This run uses the IHP SG13G2 PDK with a modified .lib file. The gates' delay, capacitance and power values were changed, so the results differ from those of the original IHP SG13G2. The other PDK files (.lef, .gds, wire RC) are unchanged.

<file path="src/rtl/sprite_rom_arbiter.sv">
// Sprite ROM arbiter: shares one single-port ROM among NREQ readers,
// port 0 (pixel fetch) pre-empts during active video, round-robin otherwise.
//
// Ports:
//   vga_clk, rst_n       clock, async active-low reset
//   blank                high = active pixel region (port 0 priority)
//   req_valid/req_addr   per-port read requests (port i at [i*ADDR_W +: ADDR_W])
//   req_ready            one-hot combinational grant
//   rom_addr/rom_q       registered ROM address, ROM read data
//   rsp_valid/rsp_data   registered one-hot owner tag and read data
//   starve_cnt           saturating count of cycles a port >= 1 waited
module sprite_rom_arbiter #(
    parameter int NREQ    = 4,
    parameter int ADDR_W  = 15,
    parameter int DATA_W  = 8,
    parameter int ROM_LAT = 1
) (
    input  logic                     vga_clk,
    input  logic                     rst_n,
    input  logic                     blank,
    input  logic [NREQ-1:0]          req_valid,
    input  logic [NREQ*ADDR_W-1:0]   req_addr,
    output logic [NREQ-1:0]          req_ready,
    output logic [ADDR_W-1:0]        rom_addr,
    input  logic [DATA_W-1:0]        rom_q,
    output logic [NREQ-1:0]          rsp_valid,
    output logic [DATA_W-1:0]        rsp_data,
    output logic [15:0]              starve_cnt
);

    localparam int RR_W = $clog2(NREQ);

    logic [RR_W-1:0]   rr;
    logic [RR_W-1:0]   win;
    logic [NREQ-1:0]   grant;
    logic              prio;
    logic              accept;
    logic              waiting;
    logic [ADDR_W-1:0] sel_addr;
    logic [NREQ-1:0]   tag [ROM_LAT];
    logic [NREQ-1:0]   tag_out;

    // Grant: port 0 pre-empts while blank is high; otherwise search
    // upward from rr, skipping port 0 when blank is high.
    always_comb begin
        int idx;
        grant = '0;
        win   = '0;
        prio  = 1'b0;
        idx   = 0;
        if (rst_n) begin
            if (blank && req_valid[0]) begin
                grant[0] = 1'b1;
                prio     = 1'b1;
            end else begin
                for (int k = 0; k < NREQ; k++) begin
                    idx = (int'(rr) + k) % NREQ;
                    if (grant == '0 && req_valid[idx] &&
                        !(blank && idx == 0)) begin
                        grant[idx] = 1'b1;
                        win        = RR_W'(idx);
                    end
                end
            end
        end
    end

    assign req_ready = grant;
    assign accept    = |grant;
    assign tag_out   = tag[ROM_LAT-1];

    always_comb begin
        sel_addr = '0;
        for (int i = 0; i < NREQ; i++) begin
            if (grant[i]) begin
                sel_addr = req_addr[i*ADDR_W +: ADDR_W];
            end
        end
    end

    // A cycle counts as starving if any non-pixel port is left waiting.
    assign waiting = |(req_valid[NREQ-1:1] & ~grant[NREQ-1:1]);

    always_ff @(posedge vga_clk or negedge rst_n) begin
        if (!rst_n) begin
            rr         <= '0;
            rom_addr   <= '0;
            rsp_valid  <= '0;
            rsp_data   <= '0;
            starve_cnt <= '0;
            for (int i = 0; i < ROM_LAT; i++) begin
                tag[i] <= '0;
            end
        end else begin
            if (accept) begin
                rom_addr <= sel_addr;
            end
            if (accept && !prio) begin
                rr <= (win == RR_W'(NREQ-1)) ? '0 : win + 1'b1;
            end
            tag[0] <= grant;
            for (int i = 1; i < ROM_LAT; i++) begin
                tag[i] <= tag[i-1];
            end
            rsp_valid <= tag_out;
            if (|tag_out) begin
                rsp_data <= rom_q;
            end
            if (waiting && starve_cnt != 16'hFFFF) begin
                starve_cnt <= starve_cnt + 16'd1;
            end
        end
    end

endmodule

</file>
<file path="config.mk">
export PLATFORM = ihp-sg13g2
export DESIGN_NAME = sprite_rom_arbiter
export DESIGN_NICKNAME = d
export VERILOG_FILES = /design/src/rtl/sprite_rom_arbiter.sv
export SDC_FILE = /design/constraint.sdc
export NUM_CORES = 1
export LEC_CHECK = 0
export BUFFER_PORTS_ARGS = -buffer_cell sg13g2_buf_4
export CAP_MARGIN = 15
export CORE_MARGIN = 24
export CORE_UTILIZATION = 49
export CTS_BUF_LIST = sg13g2_buf_8 sg13g2_buf_16
export CTS_CLUSTER_SIZE = 8
export DETAILED_ROUTE_END_ITERATION = 7
export LIB_FILES = /design/modified/sg13g2_stdcell_typ_1p20V_25C.lib
export PLACE_DENSITY_LB_ADDON = 0.2
export SYNTH_ARGS = -nofsm -noshare
export SYNTH_HDL_FRONTEND = slang
export SYNTH_SLANG_ARGS = --single-unit
</file>
<file path="constraint.sdc">
create_clock -name vga_clk -period 0.9 [get_ports vga_clk]
set_input_delay 0.18 -clock vga_clk [delete_from_list [all_inputs] [get_ports vga_clk]]
set_output_delay 0.18 -clock vga_clk [all_outputs]
set_load 0.005 [all_outputs]
</file>
<file path="ihp-sg13g2_excerpts/config.mk">
# From ihp-sg13g2/config.mk (excerpt)
# The design's config.mk overrides what is set with ?=.
export DONT_USE_CELLS += \
sg13g2_lgcp_1 \
sg13g2_sighold \
sg13g2_slgcp_1 \
sg13g2_dfrbp_2
export MIN_ROUTING_LAYER    ?= Metal2
export MAX_ROUTING_LAYER    ?= Metal5
</file>
<file path="ihp-sg13g2_excerpts/tech.lef">
# From ihp-sg13g2/lef/sg13g2_tech.lef (excerpt)
LAYER Metal1
  TYPE ROUTING ;
  DIRECTION HORIZONTAL ;
  PITCH 0.42 ;
  WIDTH 0.16 ;
END Metal1
LAYER Metal2
  TYPE ROUTING ;
  DIRECTION VERTICAL ;
  PITCH 0.48 ;
  WIDTH 0.20 ;
END Metal2
LAYER Metal3
  TYPE ROUTING ;
  DIRECTION HORIZONTAL ;
  PITCH 0.42 ;
  WIDTH 0.20 ;
END Metal3
LAYER Metal4
  TYPE ROUTING ;
  DIRECTION VERTICAL ;
  PITCH 0.48 ;
  WIDTH 0.20 ;
END Metal4
LAYER Metal5
  TYPE ROUTING ;
  DIRECTION HORIZONTAL ;
  PITCH 0.42 ;
  WIDTH 0.20 ;
END Metal5
# From ihp-sg13g2/lef/sg13g2_stdcell.lef (excerpt)
SITE CoreSite
  CLASS CORE ;
  SIZE 0.48 BY 3.78 ;
END CoreSite
</file>
<file path="ihp-sg13g2_excerpts/setRC.tcl">
# From ihp-sg13g2/setRC.tcl (excerpt)
# Resistance in kohm and capacitance in pF, per um of wire. Final timing uses extracted values instead.
set_layer_rc -layer Metal2 -resistance 2.53519E-03 -capacitance 1.69121E-04
set_layer_rc -layer Metal3 -resistance 1.54329E-03 -capacitance 1.82832E-04
set_layer_rc -layer Metal4 -resistance 6.31424E-04 -capacitance 1.66454E-04
set_layer_rc -layer Metal5 -resistance 6.84051E-04 -capacitance 8.57431E-05
set_wire_rc -signal -resistance 2.07259E-03 -capacitance 1.73072E-04
set_wire_rc -clock -resistance 2.48603E-03 -capacitance 1.44812E-04
</file>
<file path="ihp-sg13g2_excerpts/modified/cells.lib">
/* modified .lib (not the original values) */
/* An excerpt, not the whole library; the values are the modified ones that the flow read. It holds,
   for a selection of cell families, the type with the most instances after synthesis of run 1. It
   also covers part of the worst setup path after synthesis of run 1. Delay tables are given for
   some arcs of that path, cut to the rows and columns near its slews and loads. Where several
   tables fit an arc's edges, the slowest sets its delay; tables that set no delay on this path are
   left out. The other tables are samples, cut to their first index points. Other cells, attributes
   and tables are omitted. */
/* /design/modified/sg13g2_stdcell_typ_1p20V_25C.lib (modified) */
library (sg13g2_stdcell_typ_1p20V_25C) {
  delay_model : table_lookup;
  capacitive_load_unit (1,pf);
  leakage_power_unit : "1pW";
  time_unit : "1ns";
  voltage_unit : "1V";
  nom_voltage : 1.2;
  power_lut_template (POWER_7x7ds1) {
    variable_1 : input_transition_time;
    variable_2 : total_output_net_capacitance;
  }
  lu_table_template (TIMING_DELAY_7x7ds1) {
    variable_1 : input_net_transition;
    variable_2 : total_output_net_capacitance;
  }
  power_lut_template (passive_POWER_7x1ds1) {
    variable_1 : input_transition_time;
  }
  cell (sg13g2_a21o_1) {
    area : 12.7008;
    pin (X) {
      direction : "output";
      function : "((A1*A2)+B1)";
      timing () {
        related_pin : "B1";
        timing_sense : positive_unate;
        timing_type : combinational;
        when : "(A1 * !A2)";
        cell_fall (TIMING_DELAY_7x7ds1) {
          index_1 ("0.0186, 0.0966, 0.174");
          index_2 ("0.001, 0.0234");
          values ( \
            "0.0676052, 0.116065", \
            "0.0919125, 0.140651", \
            "0.109619, 0.159496" \
          );
        }
      }
    }
    pin (A1) {
      direction : "input";
      capacitance : 0.00217406;
      rise_capacitance : 0.00216798;
      fall_capacitance : 0.00218015;
    }
    pin (A2) {
      direction : "input";
      capacitance : 0.00224587;
      rise_capacitance : 0.00228111;
      fall_capacitance : 0.00221062;
    }
    pin (B1) {
      direction : "input";
      capacitance : 0.0021053;
      rise_capacitance : 0.00215677;
      fall_capacitance : 0.00205385;
    }
  }
  cell (sg13g2_a221oi_1) {
    area : 14.5152;
    cell_leakage_power : 89.9779;
    pin (Y) {
      direction : "output";
      function : "!((A1*A2)+(B1*B2)+C1)";
      internal_power () {
        related_pin : "C1";
        rise_power (POWER_7x7ds1) {
          index_1 ("0.0186, 0.0966, 0.174");
          index_2 ("0.001, 0.0234, 0.039");
          values ( \
            "0.00368025, 0.00398881, 0.00398984", \
            "0.00353875, 0.00375281, 0.00378697", \
            "0.00367167, 0.0037577, 0.0037282" \
          );
        }
      }
    }
    pin (A1) {
      direction : "input";
      capacitance : 0.00237324;
      rise_capacitance : 0.002353;
      fall_capacitance : 0.00239348;
    }
    pin (A2) {
      direction : "input";
      capacitance : 0.00240198;
      rise_capacitance : 0.00244061;
      fall_capacitance : 0.00236335;
    }
    pin (B1) {
      direction : "input";
      capacitance : 0.00233962;
      rise_capacitance : 0.00233297;
      fall_capacitance : 0.00234628;
    }
    pin (B2) {
      direction : "input";
      capacitance : 0.00241647;
      rise_capacitance : 0.0024682;
      fall_capacitance : 0.00236475;
    }
    pin (C1) {
      direction : "input";
      capacitance : 0.00228472;
      rise_capacitance : 0.0023467;
      fall_capacitance : 0.00222274;
    }
  }
  cell (sg13g2_and2_1) {
    area : 9.072;
    cell_leakage_power : 154.123;
    pin (X) {
      direction : "output";
      function : "(A*B)";
      timing () {
        related_pin : "A";
        timing_sense : positive_unate;
        timing_type : combinational;
        cell_rise (TIMING_DELAY_7x7ds1) {
          index_1 ("0.0186, 0.0966");
          index_2 ("0.001, 0.0234");
          values ( \
            "0.0411044, 0.0837508", \
            "0.0610621, 0.104312" \
          );
        }
      }
    }
    pin (A) {
      direction : "input";
      capacitance : 0.00284767;
      rise_capacitance : 0.00284969;
      fall_capacitance : 0.00284563;
    }
    pin (B) {
      direction : "input";
      capacitance : 0.00284045;
      rise_capacitance : 0.00290024;
      fall_capacitance : 0.00278067;
    }
  }
  cell (sg13g2_buf_1) {
    area : 7.2576;
    cell_leakage_power : 101.492;
    pin (X) {
      direction : "output";
      function : "A";
    }
    pin (A) {
      direction : "input";
      capacitance : 0.00181071;
      rise_capacitance : 0.00183418;
      fall_capacitance : 0.00178724;
    }
  }
  cell (sg13g2_buf_2) {
    area : 9.072;
    pin (X) {
      direction : "output";
      function : "A";
      timing () {
        related_pin : "A";
        timing_sense : positive_unate;
        timing_type : combinational;
        cell_fall (TIMING_DELAY_7x7ds1) {
          index_1 ("0.0186, 0.0966");
          index_2 ("0.001, 0.0468");
          values ( \
            "0.0439543, 0.088249", \
            "0.0700767, 0.115307" \
          );
        }
      }
    }
    pin (A) {
      direction : "input";
      capacitance : 0.00209541;
      rise_capacitance : 0.0021304;
      fall_capacitance : 0.00206042;
    }
  }
  cell (sg13g2_dfrbpq_1) {
    area : 48.9888;
    cell_leakage_power : 581.988;
    pin (Q) {
      direction : "output";
      function : "IQ";
      timing () {
        related_pin : "CLK";
        timing_sense : non_unate;
        timing_type : rising_edge;
        cell_fall (TIMING_DELAY_7x7ds1) {
          index_1 ("0.0186, 0.0966");
          index_2 ("0.001, 0.0234");
          values ( \
            "0.114171, 0.154747", \
            "0.142002, 0.182671" \
          );
        }
      }
    }
    pin (CLK) {
      direction : "input";
      capacitance : 0.00240962;
      rise_capacitance : 0.00258333;
      fall_capacitance : 0.00220696;
      internal_power () {
        rise_power (passive_POWER_7x1ds1) {
          index_1 ("0.0186, 0.0966");
          values ( \
            "0.00916884, 0.00884821" \
          );
        }
      }
    }
    pin (D) {
      direction : "input";
      capacitance : 0.00123507;
      rise_capacitance : 0.00122629;
      fall_capacitance : 0.00124386;
    }
    pin (RESET_B) {
      direction : "input";
      capacitance : 0.00442539;
      rise_capacitance : 0.00443403;
      fall_capacitance : 0.00441819;
    }
    ff (IQ,IQN) {
      clear : "RESET_B'";
      clocked_on : "CLK";
      next_state : "D";
    }
  }
  cell (sg13g2_inv_1) {
    area : 5.4432;
    cell_leakage_power : 37.8019;
    pin (Y) {
      direction : "output";
      function : "!(A)";
      timing () {
        related_pin : "A";
        timing_sense : negative_unate;
        timing_type : combinational;
        cell_rise (TIMING_DELAY_7x7ds1) {
          index_1 ("0.0186, 0.0966");
          index_2 ("0.001, 0.0234, 0.039");
          values ( \
            "0.0170687, 0.0704644, 0.106354", \
            "0.0330617, 0.105725, 0.143044" \
          );
        }
      }
    }
    pin (A) {
      direction : "input";
      capacitance : 0.0031542;
      rise_capacitance : 0.00321112;
      fall_capacitance : 0.00309728;
    }
  }
  cell (sg13g2_mux2_1) {
    area : 18.144;
    cell_leakage_power : 137.95;
    pin (X) {
      direction : "output";
      function : "(!S*A0)+(S*A1)";
      timing () {
        related_pin : "S";
        timing_sense : negative_unate;
        timing_type : combinational;
        when : "(A0 * !A1)";
        cell_fall (TIMING_DELAY_7x7ds1) {
          index_1 ("0.0186, 0.0966, 0.174");
          index_2 ("0.001, 0.0234");
          values ( \
            "0.0693035, 0.102342", \
            "0.085996, 0.118998", \
            "0.096633, 0.129577" \
          );
        }
      }
      internal_power () {
        related_pin : "S";
        rise_power (POWER_7x7ds1) {
          index_1 ("0.0186, 0.0966");
          index_2 ("0.001, 0.0234");
          values ( \
            "0.00762449, 0.00794419", \
            "0.00754776, 0.00785125" \
          );
        }
      }
    }
    pin (A0) {
      direction : "input";
      capacitance : 0.00275274;
      rise_capacitance : 0.00279478;
      fall_capacitance : 0.0027107;
    }
    pin (A1) {
      direction : "input";
      capacitance : 0.00285576;
      rise_capacitance : 0.00289763;
      fall_capacitance : 0.0028139;
    }
    pin (S) {
      direction : "input";
      capacitance : 0.00499981;
      rise_capacitance : 0.00504562;
      fall_capacitance : 0.00495399;
    }
  }
  cell (sg13g2_nand2_1) {
    area : 7.2576;
    cell_leakage_power : 94.2449;
    pin (Y) {
      direction : "output";
      function : "!(A*B)";
      timing () {
        related_pin : "A";
        timing_sense : negative_unate;
        timing_type : combinational;
        cell_rise (TIMING_DELAY_7x7ds1) {
          index_1 ("0.0186, 0.0966, 0.174");
          index_2 ("0.001, 0.0234");
          values ( \
            "0.0115862, 0.0442988", \
            "0.0222899, 0.0660516", \
            "0.0276314, 0.0832871" \
          );
        }
      }
    }
    pin (A) {
      direction : "input";
      capacitance : 0.00239532;
      rise_capacitance : 0.00242994;
      fall_capacitance : 0.0023607;
    }
    pin (B) {
      direction : "input";
      capacitance : 0.00247184;
      rise_capacitance : 0.0025697;
      fall_capacitance : 0.00237397;
    }
  }
  cell (sg13g2_nor2_1) {
    area : 7.2576;
    cell_leakage_power : 96.1913;
    pin (Y) {
      direction : "output";
      function : "!(A+B)";
    }
    pin (A) {
      direction : "input";
      capacitance : 0.00228051;
      rise_capacitance : 0.00225914;
      fall_capacitance : 0.00230189;
    }
    pin (B) {
      direction : "input";
      capacitance : 0.00218929;
      rise_capacitance : 0.00224458;
      fall_capacitance : 0.00213401;
    }
  }
  cell (sg13g2_nor3_1) {
    area : 9.072;
    pin (Y) {
      direction : "output";
      function : "!(A+B+C)";
      timing () {
        related_pin : "A";
        timing_sense : negative_unate;
        timing_type : combinational;
        cell_rise (TIMING_DELAY_7x7ds1) {
          index_1 ("0.0186, 0.0966");
          index_2 ("0.001, 0.0234");
          values ( \
            "0.0683223, 0.245286", \
            "0.0910826, 0.269656" \
          );
        }
      }
    }
    pin (A) {
      direction : "input";
      capacitance : 0.00225823;
      rise_capacitance : 0.0022276;
      fall_capacitance : 0.00228886;
    }
    pin (B) {
      direction : "input";
      capacitance : 0.00226669;
      rise_capacitance : 0.00225949;
      fall_capacitance : 0.00227391;
    }
    pin (C) {
      direction : "input";
      capacitance : 0.00217407;
      rise_capacitance : 0.00223214;
      fall_capacitance : 0.002116;
    }
  }
  cell (sg13g2_o21ai_1) {
    area : 9.072;
    cell_leakage_power : 100.046;
    pin (Y) {
      direction : "output";
      function : "!((A1+A2)*B1)";
      timing () {
        related_pin : "A1";
        timing_sense : negative_unate;
        timing_type : combinational;
        cell_rise (TIMING_DELAY_7x7ds1) {
          index_1 ("0.0186, 0.0966");
          index_2 ("0.001, 0.0234");
          values ( \
            "0.043447, 0.145358", \
            "0.0619764, 0.166421" \
          );
        }
      }
    }
    pin (A1) {
      direction : "input";
      capacitance : 0.00286582;
      rise_capacitance : 0.00294455;
      fall_capacitance : 0.00278708;
    }
    pin (A2) {
      direction : "input";
      capacitance : 0.00283951;
      rise_capacitance : 0.00299841;
      fall_capacitance : 0.00268061;
    }
    pin (B1) {
      direction : "input";
      capacitance : 0.00272819;
      rise_capacitance : 0.00280468;
      fall_capacitance : 0.00265169;
    }
  }
  cell (sg13g2_or2_1) {
    area : 9.072;
    cell_leakage_power : 70.0859;
    pin (X) {
      direction : "output";
      function : "(A+B)";
      timing () {
        related_pin : "A";
        timing_sense : positive_unate;
        timing_type : combinational;
        cell_rise (TIMING_DELAY_7x7ds1) {
          index_1 ("0.0186, 0.0966, 0.174");
          index_2 ("0.001, 0.0234");
          values ( \
            "0.0349474, 0.0758514", \
            "0.0579888, 0.0992174", \
            "0.0728481, 0.114616" \
          );
        }
      }
    }
    pin (A) {
      direction : "input";
      capacitance : 0.00219719;
      rise_capacitance : 0.00218878;
      fall_capacitance : 0.00220559;
    }
    pin (B) {
      direction : "input";
      capacitance : 0.00204444;
      rise_capacitance : 0.00209057;
      fall_capacitance : 0.00199829;
    }
  }
  cell (sg13g2_xor2_1) {
    area : 14.5152;
    cell_leakage_power : 133.068;
    pin (X) {
      direction : "output";
      function : "(A^B)";
      timing () {
        related_pin : "B";
        timing_sense : positive_unate;
        timing_type : combinational;
        when : "!A";
        cell_fall (TIMING_DELAY_7x7ds1) {
          index_1 ("0.0186, 0.0966");
          index_2 ("0.001, 0.0234, 0.039");
          values ( \
            "0.0696295, 0.122013, 0.152278", \
            "0.0964731, 0.150099, 0.180622" \
          );
        }
      }
    }
    pin (A) {
      direction : "input";
      capacitance : 0.00649216;
      rise_capacitance : 0.00656942;
      fall_capacitance : 0.00641487;
    }
    pin (B) {
      direction : "input";
      capacitance : 0.00580324;
      rise_capacitance : 0.00589495;
      fall_capacitance : 0.00571153;
    }
  }
}
</file>
(results with the modified .lib)
* Word level (Yosys, flattened, before mapping)
Cells that the tools add are included.
** Cells by class
- Add/sub/neg operators :: 5
- $lt $le $gt $ge :: 8
- Equality and inequality tests :: 2
- Muxes and demuxes :: 45
- Bitwise operators :: 8
- Reductions and logical operators :: 36
** Operators by type and width (number)
- logical NOT 32 bit :: 4
- two-way mux 15 bit :: 4
- two-way mux 4 bit :: 11
- logical AND 1 bit :: 18
- adder 16 x 1 -> 16 bit (second input constant) :: 1
- inequality test 16 bit (second input constant) :: 1
- two-way mux 1 bit :: 14
- two-way mux 2 bit :: 7
- logical NOT 4 bit :: 3
- less-than comparator 3 x 4 -> 1 bit (second input constant) :: 3
- OR 4 bit :: 3
- greater-or-equal comparator 3 x 1 -> 1 bit (second input constant) :: 3
- binary-select mux 1 bit (select 2 bit) :: 4
- demux 1 bit (select 2 bit) :: 4
- OR reduction 4 bit :: 2
- OR reduction 2 bit :: 3
- logical NOT 1 bit :: 5
- adder 2 x 1 -> 2 bit (second input constant) :: 2
- adder 2 bit (second input constant) :: 2
- bitwise AND 1 bit (first input constant) :: 3
- bitwise AND 3 bit :: 1
- less-than comparator 2 x 3 -> 1 bit (second input constant) :: 1
- two-way mux 3 bit :: 1
- NOT 3 bit :: 1
- other kinds (3) :: 3
** Word-level totals
- Flip-flop bits (word level) :: 49
- Input port bits :: 75
- Output and inout bits :: 47

* Longest topological paths before layout
Gate-level depths: netlist of run 1.
- Depth in word-level cells :: 29
- Mapped depth :: 9
- Gate-level depth less buffers :: 7

* Least setup slack after synthesis of run 1
Ideal clock, no wire load.
- Path kind :: reg2reg
- Start point :: register rr[1]
- End point :: register starve_cnt[7]
- Setup time :: 0.086 ns
- Arrival :: 0.720 ns
- Data required time :: 0.814 ns
- Setup slack :: 0.094 ns
- Cell stages (with the launch flop) :: 10
- Clock period less this slack :: 0.806 ns
- Path through :: dfrbpq_1 > buf_16 > xor2_1 > a21o_1 > a21oi_1 > a221oi_1 > buf_2 > buf_8 > nor3_1 > mux2_1
** On the way
- Cells in the longest elaborated chain, start to end :: 29
- Elaborated cells between the ends (all ways) :: 81
- Those cells by class :: 3 x add/sub; 8 x order compare; 31 x mux; 8 x bitwise; 31 x reduce/logical
** RTL lines
- start, declared :: line 33 : logic [RR_W-1:0] rr;
- start signal, assigned :: line 99 : rr <= (win == RR_W'(NREQ-1)) ? '0 : win + 1'b1;
- parallel branches: the longest is 22 deep, another holds less-than comparator 3 x 4 -> 1 bit
- two-way mux 4 bit * :: line 58 : if (grant == '0 && req_valid[idx] &&
- two-way mux 3 bit * :: line 52 : if (blank && req_valid[0]) begin
- two-way mux 4 bit * :: line 51 : if (rst_n) begin
- NOT 3 bit * :: line 82 : assign waiting = |(req_valid[NREQ-1:1] & ~grant[NREQ-1:1]);
- bitwise AND 3 bit * :: line 82
- OR reduction 3 bit * :: line 82
- logical AND 1 bit * :: line 109 : if (waiting && starve_cnt != 16'hFFFF) begin
- end signal, assigned :: line 110 : starve_cnt <= starve_cnt + 16'd1;
- end, declared :: line 28 : output logic [15:0] starve_cnt
Mark *: on every way between the ends. The select of a mux whose other input is x is not followed.
A chain may end at the register's enable or synchronous reset.

* Worst setup path after layout of run 1
- Start point :: register rr[1]
- End point :: register starve_cnt[8]
The elaborated chain is that of the path after synthesis.

* The excerpt's cells in the synthesized netlist of run 1
** Instances and area
- dfrbpq_1 :: number 49, total area 2400.5 um^2
- nand2_1 :: number 37, total area 268.5 um^2
- a221oi_1 :: number 34, total area 493.5 um^2
- inv_1 :: number 24, total area 130.6 um^2
- nor2_1 :: number 21, total area 152.4 um^2
- mux2_1 :: number 19, total area 344.7 um^2
- a21o_1 :: number 6, total area 76.2 um^2
- nor3_1 :: number 6, total area 54.4 um^2
- o21ai_1 :: number 5, total area 45.4 um^2
- xor2_1 :: number 4, total area 58.1 um^2
- buf_1 :: number 4, total area 29.0 um^2
- and2_1 :: number 3, total area 27.2 um^2
- buf_2 :: number 3, total area 27.2 um^2
- or2_1 :: number 2, total area 18.1 um^2
- types not in the excerpt (19) :: number 45, total area 576.9 um^2
- total :: number 262, total area 4702.9 um^2

* Slew, load and delay along the worst setup path after synthesis of run 1
Ideal clock, no wire load.
** Launch
- Path kind :: reg2reg
- Clock arrival at the launching flip-flop :: 0.0000 ns
** Arc by arc
- dfrbpq_1 :: pins CLK to Q, transitions rise to fall, input slew 0.0000 ns, output load 0.0134 pF, cell delay 0.1300 ns, arrival at the output 0.1300 ns
- buf_16 :: pins A to X, transitions fall to fall, input slew 0.0370 ns, output load 0.0491 pF, cell delay 0.0579 ns, arrival at the output 0.1880 ns
- xor2_1 :: pins B to X, transitions fall to fall, input slew 0.0185 ns, output load 0.0020 pF, cell delay 0.0721 ns, arrival at the output 0.2600 ns
- a21o_1 :: pins B1 to X, transitions fall to fall, input slew 0.0320 ns, output load 0.0048 pF, cell delay 0.0800 ns, arrival at the output 0.3400 ns
- a21oi_1 :: pins A1 to Y, transitions fall to rise, input slew 0.0246 ns, output load 0.0024 pF, cell delay 0.0426 ns, arrival at the output 0.3826 ns
- a221oi_1 :: pins C1 to Y, transitions rise to fall, input slew 0.0367 ns, output load 0.0021 pF, cell delay 0.0252 ns, arrival at the output 0.4079 ns
- buf_2 :: pins A to X, transitions fall to fall, input slew 0.0455 ns, output load 0.0182 pF, cell delay 0.0697 ns, arrival at the output 0.4776 ns
- buf_8 :: pins A to X, transitions fall to fall, input slew 0.0297 ns, output load 0.0285 pF, cell delay 0.0562 ns, arrival at the output 0.5338 ns
- nor3_1 :: pins A to Y, transitions fall to rise, input slew 0.0191 ns, output load 0.0050 pF, cell delay 0.1004 ns, arrival at the output 0.6342 ns
- mux2_1 :: pins S to X, transitions rise to fall, input slew 0.0928 ns, output load 0.0012 pF, cell delay 0.0855 ns, arrival at the output 0.7197 ns
** At the end point
- Arrival :: 0.7197 ns
- Data required time :: 0.8141 ns
- Setup slack :: 0.0944 ns

(results with the modified .lib)
==> metrics, run 1 <==
crit-path cells=buf_2 -> xor2_1 -> a21o_1 -> a21oi_2 -> a221oi_1 -> buf_2 -> nor4_1 -> mux2_1; Die X=146.0 um; global-route wire length before repair=18660 um; max-slew violations=0; Setup crit end kind=flop; max-fanout violation count=0; Worst Path Arrival=0.92 ns; max_cap viols=0; buffers and inverters on the worst path=2; initial antenna violation count=0; worst hold margin=0.1455 ns; Synth Instances=262; final worst-path cycle share=0.9910; Die Y=146.0 um; peak supply drop=7.871 mV; largest net degree at the start of global routing=9; Total Nets Final=514; RSZ-0062 raised after global routing=yes; sequential share of the synthesized area=0.5104; number of routed nets with antenna violations=0; Clock Skew=0.002907 ns; vias=roughly 2600; routed wire length=between 10000 and 15000 um; final setup fails=0; status=finished, final reports clean; initial cell density of the core=0.5082; synth top area cells=dfrbpq_1, a221oi_1, mux2_1; Die Area=21310 sq um; Synthesized Nets=337; WL Metal2=~6700 um; num tapcells=0; share of layout cells above drive strength 1=0.3874; highest-count cells in the layout ignoring fill and taps=buf_4, dfrbpq_1, nand2_1; vias per inst=5.890; CTS Hold Bufs=0; # port buffers=121; Post-Place Cell Area=6644 sq um; Power Density=856.3 nW/um^2; clock period minus worst slack=0.8919 ns; Yosys top cell by area=dfrbpq_1; Distinct cells, synth=33; H-Tree Depth=3; critical path depth=8; Num CTS Buffers=9; Metal4 wire len=445 um; Design Area, Final=7158 sq um; Seq cells post-synth=49; WL/cell=28.43 um; clk sinks=49; Slew headroom=0.9326; Pleak=slightly above 0.2 uW; clock latency on the worst-skew pair=0.11 ns; FF-to-FF path depth=8; Worst R2R End=starve_cnt[8]$_DFFE_PN0P_; synthesis warning total=1; CORE AREA=9253 sq um; post-layout util=0.7735; CP most frequent cell=buf_2; Root Buffer=buf_8; setup TNS=0 ns; number of detailed-route iterations in the first pass=4; actual slew at the worst max-slew pin=about 0.17 ns; Hold Crit Class=reg -> reg; Netlist Area Pre-Place=4703 sq um; CP Max Fanout=5; Achievable Freq=1.121 GHz; CTS tree=done; flop-to-flop setup slack=between 0.008 and 0.009 ns; Hold Fails Final Rpt=0; antenna cell count=0; Top delay family on crit path=simple AND/OR/NAND/NOR gates; GRT overflow=0; startpoint types=flop; worst r2r src=rr[1]$_DFFE_PN0P_; most common cell after layout, fill and taps aside=buf_4; I/O Pins=122; highest-delay cell along the critical path=nor4_1; top-area cell type share of the netlist area=0.5104; Area growth syn-to-layout=52.20%; GRT Util Overall=0.07912; final HPWL from detailed placement=about 10000 um; max incr delay on CP=roughly 0.18 ns; DR iter-0 viols=between 200 and 250; Synth Area per Inst=approximately 18 sq um; Placement Rows=25; post-route DRC violation count=0; crit path from=rr[1]$_DFFE_PN0P_; critical path type=reg -> reg; gp weighted congestion=0.5780; WP data required=0.93 ns; CP endpoint=starve_cnt[8]$_DFFE_PN0P_; routed wl Metal3=5446 um; Clk pin slew, worst setup/hold paths=around 0.02 ns; Clock Tree Buf Depth=2; vias in the first global route=2731
## layout make-up
cell class,instances,area (sq um)
clock buffer,9,212.3
clock inverter,7,38.10
fill,372,2096
inverter,26,157.9
multi-input combinational,175,1981
sequential,49,2404
timing repair buffer,178,2364
## sequential cells by signal, summed over array words and instances (netlist names)
name and cells:
starve_cnt 16, tag 4, rr 2, rsp_data 8, rsp_valid 4, rom_addr 15
## stage by stage
stage | total power [uW] | instances | setup slack, ns
after floorplan | 4164 | 262 | 0.09436
after global placement | 5017 | 420 | 0.01229
after detailed placement | 5075 | 420 | -0.003705
after CTS | 6096 | 441 | 0.002820
after global routing | 6495 | 444 | -0.05118
final | 6129 | 444 | 0.008090
## timing repair
action	in CTS	in global routing
setup buffers	5	3
gates resized for setup	6	25
pin swaps	3	10
setup endpoints to repair	4	32
## where the power goes
group | switching, uW | total (uW) | internal, uW
Clock | 494 | 967 | 473
Combinational | 768 | 1730 | 962
Sequential | 287 | 3430 | 3150
## cells in the mapped netlist (all sizes together)
| library cell | instances |
|---|---|
| xnor2 | 1 |
| nand4 | 4 |
| dfrbpq | 49 |
| and2 | 3 |
| buf | 12 |
| inv | 26 |
| or2 | 2 |
| o21ai | 5 |
| and4 | 2 |
| nand2b | 7 |
| xor2 | 4 |
| nor2 | 24 |
| a221oi | 34 |
| nor4 | 3 |
| nor3 | 8 |
| a21o | 6 |
| a21oi | 6 |
| nand2 | 37 |
| or3 | 1 |
| nand3 | 5 |
| a22oi | 1 |
| and3 | 1 |
| nor2b | 2 |
| mux2 | 19 |
## routing by layer
metal,global-route usage,part of all wire,vias to the layer above
Metal3,0.1234,0.43,78
Metal5,0,0,-
Metal2,0.2021,0.53,1195
Metal4,0,0.035,0
Metal1,-,-,1342
## worst min-delay path by stage
stage,slack [ns],startpoint,cells past startpoint,end
floorplan,0.14,tag[1]$_DFF_PN0_,0,rsp_valid[1]$_DFF_PN0_
global route,0.15,tag[1]$_DFF_PN0_,0,rsp_valid[1]$_DFF_PN0_
CTS,0.14,tag[3]$_DFF_PN0_,0,rsp_valid[3]$_DFF_PN0_
finish,0.15,tag[3]$_DFF_PN0_,0,rsp_valid[3]$_DFF_PN0_
detailed placement,0.14,tag[2]$_DFF_PN0_,0,rsp_valid[2]$_DFF_PN0_
global placement,0.14,tag[2]$_DFF_PN0_,0,rsp_valid[2]$_DFF_PN0_
## logic make-up after synthesis
family,after synthesis,share of synthesized area
DFF,49,0.5104
xor gates and xnor gates,5,0.01543
buffers and inverters,38,0.07562
AOI/OAI and AO/OA,52,0.1458
muxes,19,0.07330
and+or+nand+nor,99,0.1794
Power figures use the tool's default switching activity.
==> inputs of run 2 (changes only) <==
--- a/config.mk
+++ b/config.mk
@@ -7,6 +7,7 @@
 export LEC_CHECK = 0
 export BUFFER_PORTS_ARGS = -buffer_cell sg13g2_buf_4
 export CAP_MARGIN = 15
+export CORE_ASPECT_RATIO = 1.1
 export CORE_MARGIN = 24
 export CORE_UTILIZATION = 49
 export CTS_BUF_LIST = sg13g2_buf_8 sg13g2_buf_16
(results with the modified .lib)
==> metrics, run 2 (synthesized netlist as in run 1, its figures left out) <==
I/O Pins=122 (unchanged); Slew headroom=0.9338 (was 0.9326); sequential standard cell area=2404 sq um (unchanged); CTS tree=done (unchanged); WHS Endpoint=rsp_valid[1]$_DFF_PN0_ (was rsp_valid[3]$_DFF_PN0_); most common cell after layout, fill and taps aside=buf_4 (unchanged); Setup crit end kind=flop (unchanged); Placement Rows=26 (was 25); Clk pin slew, worst setup/hold paths=0.02 ns (about the same); max-slew violations=0 (unchanged); share of layout cells above drive strength 1=0.3753 (was 0.3874); biggest regs=starve_cnt x16, rom_addr x15, rsp_data x8 (unchanged); post-layout util=0.7895 (was 0.7735); post-route DRC violation count=0 (unchanged); final worst-path cycle share=0.9972 (was 0.9910); Hold Fails Final Rpt=0 (unchanged); initial antenna violation count=0 (unchanged); vias=2650 (was 2615); routed wire length=13310 um (was 12620 um); clk sinks=49 (unchanged); final setup fails=0 (unchanged); GRT Util Overall=0.08396 (was 0.07912); Metal3 Use GR=0.1264 (was 0.1234); RSZ-0062 raised after global routing=yes (unchanged); Metal2 GRT Util=0.2197 (was 0.2021); flop-to-flop setup slack=0.002 ns (was 0.008 ns); Power Density=859.1 nW/um^2 (was 856.3 nW/um^2); hold_sp=tag[1]$_DFF_PN0_ (was tag[3]$_DFF_PN0_); Achievable Freq=1.114 GHz (was 1.121 GHz); Worst R2R End=rom_addr[12]$_DFFE_PN0P_ (was starve_cnt[8]$_DFFE_PN0P_); global-route wire length before repair=19220 um (was 18660 um); number of routed nets with antenna violations=0 (unchanged); number of detailed-route iterations in the first pass=4 (unchanged); worst hold stages=0 (unchanged); Total Nets Final=523 (was 514); highest-count cells in the layout ignoring fill and taps=buf_4, dfrbpq_1, buf_1 (was buf_4, dfrbpq_1, nand2_1); gp weighted congestion=0.5815 (was 0.5780); FF-to-FF path depth=10 (was 8); most flop-heavy register=starve_cnt (unchanged); CORE AREA=9152 sq um (was 9253 sq um); DR iter-0 viols=327 (was 205); Design Area, Final=7225 sq um (was 7158 sq um); worst r2r src=rr[0]$_DFFE_PN0P_ (was rr[1]$_DFFE_PN0P_); critical path type=reg -> reg (unchanged); Num CTS Buffers=9 (unchanged); num tapcells=0 (unchanged); Clock Skew=0.001536 ns (was 0.002907 ns); Worst Path Arrival=0.92 ns (about the same); fill count=365 (was 372); max_cap viols=0 (unchanged); worst hold margin=0.1460 ns (was 0.1455 ns); Die Area=21320 sq um (was 21310 sq um); H-Tree Depth=3 (unchanged); Area growth syn-to-layout=53.63% (was 52.20%); vias in the first global route=2657 (was 2731); peak supply drop=18.53 mV (was 7.871 mV); status=finished, final reports clean (unchanged); antenna cell count=0 (unchanged); vias per inst=5.850 (was 5.890); clock latency on the worst-skew pair=0.11 ns (about the same); Metal4 usage=0.001560 (was 0); GRT overflow=0 (unchanged); actual slew at the worst max-slew pin=0.1659 ns (was 0.1690 ns); gr busiest metal=Metal2 (unchanged); max-fanout violation count=0 (unchanged); initial cell density of the core=0.5139 (was 0.5082); WP data required=0.92 ns (was 0.93 ns); WL/cell=29.37 um (was 28.43 um); CP Max Fanout=5 (unchanged); Root Buffer=buf_8 (unchanged); startpoint types=flop (unchanged); Clock Tree Buf Depth=2 (unchanged); area occupied by multi-input gates=1998 sq um (was 1981 sq um); Pleak=0.1954 uW (was 0.2074 uW); clock period minus worst slack=0.8975 ns (was 0.8919 ns); largest net degree at the start of global routing=9 (unchanged); max reg flops=16 (unchanged); Die Y=150.8 um (was 146.0 um); Die X=141.4 um (was 146.0 um); Hold Crit Class=reg -> reg (unchanged); final HPWL from detailed placement=10740 um (was 10320 um); # port buffers=121 (unchanged); Post-Place Cell Area=6603 sq um (was 6644 sq um)
-- run 2: cell types whose count changed in the layout (fill, tap and decap cells not counted), moves of 2 or more --
cell    previous run  this run
buf_1             32        43
buf_4            123       120
nor3_2             3         5
buf_8             16        19
nor3_1             5         3
-- run 2: metrics by stage --
stage / TNS (ns) / worst slack (ns) / total power [uW] / cells
2_1_floorplan: 0 / 0.09436 / 4164 / 262
3_3_place_gp: 0 / 0.009552 / 5015 / 415
3_5_place_dp: -0.1353 / -0.02188 / 5091 / 415
4_1_cts: 0 / 0.001300 / 6132 / 437
5_1_grt: -1.141 / -0.06341 / 6586 / 453
6_report: 0 / 0.002495 / 6207 / 453
-- run 2: repair_timing --
item / 4_1_cts / 5_1_grt
pin swaps: 5 / 15
endpoints found under the setup margin: 13 / 37
setup buffers: 7 / 16
hold buffers: 0 / 0
gates resized for setup: 6 / 24
-- run 2: where the power goes --
part | total [uW] | switching [uW] | internal (uW)
Combinational | 1790 | 813 | 982
Clock | 975 | 502 | 473
Sequential | 3440 | 292 | 3140
-- run 2: per-layer routing --
metal / vias up / wire, um
Metal5: - / 0
Metal3: 94 / 5623
Metal4: 0 / 586
Metal1: 1353 / -
Metal2: 1203 / 7095
-- run 2: area by class of cell --
| cell class | count | area share |
|---|---|---|
| multi-input combinational | 175 | 0.2765 |
| sequential | 49 | 0.3327 |
| clock buffer | 9 | 0.02938 |
| timing repair buffer | 187 | 0.3345 |
| inverter | 26 | 0.02160 |
| clock inverter | 7 | 0.005274 |
-- run 2: how the worst max path moves through the flow --
stage                            from                        end  slack (ns)  cells after the start
finish              rr[0]$_DFFE_PN0P_   rom_addr[12]$_DFFE_PN0P_       0.002                     10
global route        rr[0]$_DFFE_PN0P_    rom_addr[9]$_DFFE_PN0P_       -0.06                      8
CTS                 rr[1]$_DFFE_PN0P_   rom_addr[14]$_DFFE_PN0P_       0.001                      9
detailed placement              blank  starve_cnt[2]$_DFFE_PN0P_       -0.02                      9
global placement         req_valid[2]    rom_addr[9]$_DFFE_PN0P_        0.01                      8
floorplan           rr[1]$_DFFE_PN0P_  starve_cnt[7]$_DFFE_PN0P_        0.09                      9
-- run 2: critical path, stage by stage (launching register included) --
cell	delay (ns)
dfrbpq_2	0.15
nor2b_2	0.09
o21ai_1	0.06
or3_1	0.11
inv_2	0.04
buf_8	0.05
a221oi_1	0.02
buf_2	0.08
buf_8	0.06
buf_1	0.04
a221oi_1	0.10
==> inputs of run 3 (changes only) <==
==> constraint.sdc (replaced) <==
create_clock -name vga_clk -period 0.9 [get_ports vga_clk]
set_input_delay 0.045 -clock vga_clk [delete_from_list [all_inputs] [get_ports vga_clk]]
set_output_delay 0.045 -clock vga_clk [all_outputs]
set_load 0.005 [all_outputs]
(results with the modified .lib)
==> metrics, run 3 (synthesized netlist as in run 1, its figures left out) <==
max-fanout violation count=0 (unchanged); gp weighted congestion=0.5625 (was 0.5815); actual slew at the worst max-slew pin=0.1546 ns (was 0.1659 ns); Hold Crit Class=in -> reg (was reg -> reg); DR iter-0 viols=225 (was 327); RSZ-0062 raised after global routing=yes (unchanged); routed wire length=12270 um (was 13310 um); WP data required=0.93 ns (was 0.92 ns); Die Area=21320 sq um (unchanged); biggest regs=starve_cnt x16, rom_addr x15, rsp_data x8 (unchanged); Num CTS Buffers=9 (unchanged); CORE AREA=9152 sq um (unchanged); num tapcells=0 (unchanged); Clock Skew=0.001272 ns (was 0.001536 ns); Placement Rows=26 (unchanged); global-route wire length before repair=18150 um (was 19220 um); most flop-heavy register=starve_cnt (unchanged); Total Nets Final=497 (was 523); clock latency on the worst-skew pair=0.11 ns (about the same); antenna cell count=0 (unchanged); Setup crit end kind=flop (unchanged); Post-Place Cell Area=6534 sq um (was 6603 sq um); dpl cells=406 (was 415); largest net degree at the start of global routing=9 (unchanged); CTS tree=done (unchanged); Design Area, Final=6902 sq um (was 7225 sq um); vias per inst=5.824 (was 5.850); number of routed nets with antenna violations=0 (unchanged); Worst Path Arrival=0.90 ns (was 0.92 ns); Slew headroom=0.9384 (was 0.9338); I/O Pins=122 (unchanged); Pleak=0.2086 uW (was 0.1954 uW); critical path type=reg -> reg (unchanged); vias=2487 (was 2650); Clock Tree Buf Depth=2 (unchanged); Hold Fails Final Rpt=0 (unchanged); status=finished, final reports clean (unchanged); Clk pin slew, worst setup/hold paths=0.02 ns (about the same); final worst-path cycle share=0.9695 (was 0.9972); Root Buffer=buf_8 (unchanged); startpoint types=flop (unchanged); highest-count cells in the layout ignoring fill and taps=buf_4, dfrbpq_1, nand2_1 (was buf_4, dfrbpq_1, buf_1); H-Tree Depth=3 (unchanged); clock period minus worst slack=0.8726 ns (was 0.8975 ns); Achievable Freq=1.146 GHz (was 1.114 GHz); Pwr Total=6029 uW (was 6207 uW); Post-Layout Cell Count=427 (was 453); final HPWL from detailed placement=10200 um (was 10740 um); Die X=141.4 um (unchanged); # port buffers=121 (unchanged); GRT overflow=0 (unchanged); max-slew violations=0 (unchanged); Power Density=873.5 nW/um^2 (was 859.1 nW/um^2); initial antenna violation count=0 (unchanged); max_cap viols=0 (unchanged); clk sinks=49 (unchanged); Die Y=150.8 um (unchanged); CP Max Fanout=8 (was 5); Area growth syn-to-layout=46.76% (was 53.63%); initial cell density of the core=0.5139 (unchanged); max reg flops=16 (unchanged); post-route DRC violation count=0 (unchanged); number of detailed-route iterations in the first pass=4 (unchanged); post-layout util=0.7542 (was 0.7895); most common cell after layout, fill and taps aside=buf_4 (unchanged); share of layout cells above drive strength 1=0.3817 (was 0.3753); WL/cell=28.73 um (was 29.37 um); GRT Util Overall=0.07815 (was 0.08396); peak supply drop=10.43 mV (was 18.53 mV); final setup fails=0 (unchanged); vias in the first global route=2562 (was 2657)
==> run 3: changes by cell type in the layout (fill, tap and decap cells not counted), moves of 2 or more <==
cell / before / now
nor4_2: 2 / 0
buf_4: 120 / 124
buf_8: 19 / 11
buf_1: 43 / 20
nor4_1: 1 / 3
==> run 3: final timing paths <==
path,startpoint,endpoint,slack [ns],depth (start not counted)
max,rr[1]$_DFFE_PN0P_,starve_cnt[9]$_DFFE_PN0P_,0.03,8
min,rom_q[2],rsp_data[2]$_DFFE_PN0P_,0.05,2
max reg2reg,rr[1]$_DFFE_PN0P_,starve_cnt[9]$_DFFE_PN0P_,0.03,8
min reg2reg,tag[1]$_DFF_PN0_,rsp_valid[1]$_DFF_PN0_,0.15,0
max in group asynchronous,rst_n,rsp_data[0]$_DFFE_PN0P_,0.39,4
min in group asynchronous,rst_n,rom_addr[5]$_DFFE_PN0P_,0.20,2
==> run 3: metal layers <==
metal,routed length [um],up-vias,global-route usage
Metal1,-,1308,-
Metal2,6615,1100,0.2054
Metal3,5192,79,0.1169
Metal4,458,0,0.001560
Metal5,0,-,0
==> run 3: critical path: stages (launching register included) <==
cell      delay [ns]
dfrbpq_2        0.13
buf_2           0.07
xor2_1          0.08
a21o_1          0.09
a21oi_1         0.05
a221oi_1        0.03
buf_2           0.08
nor4_1          0.16
mux2_1          0.09
==> run 3: timing repair <==
| action | 4_1_cts | 5_1_grt |
|---|---|---|
| pin swaps | 2 | 6 |
| hold buffers | 0 | 0 |
| resized for setup | 0 | 21 |
| endpoints found under the setup margin | 2 | 33 |
| hold endpoints to repair | 0 | 0 |
| setup buffers | 0 | 5 |
==> run 3: area by class of cell <==
type / count / area [sq um]
flip-flops and latches: 49 / 2404
clock buffers: 9 / 212.3
clock inverters: 7 / 38.10
fillers: 399 / 2250
multi-input cells: 175 / 1961
repair buffers: 161 / 2128
inverters: 26 / 157.9
==> run 3: stage by stage <==
step           TNS [ns]  hold slack [ns]  worst slack, ns
3_5_place_dp          0           0.1443         0.007276
6_report              0          0.04582          0.02744
5_1_grt         -0.4790          0.03186         -0.03862
4_1_cts               0          0.03758        0.0004141
2_1_floorplan         0           0.1168          0.09436
3_3_place_gp          0           0.1418          0.02355
==> run 3: power by group <==
group	total (uW)	internal (uW)	switching, uW
logic	1640	906	733
clock network	962	473	488
registers	3430	3140	284
total	6030	4520	1500
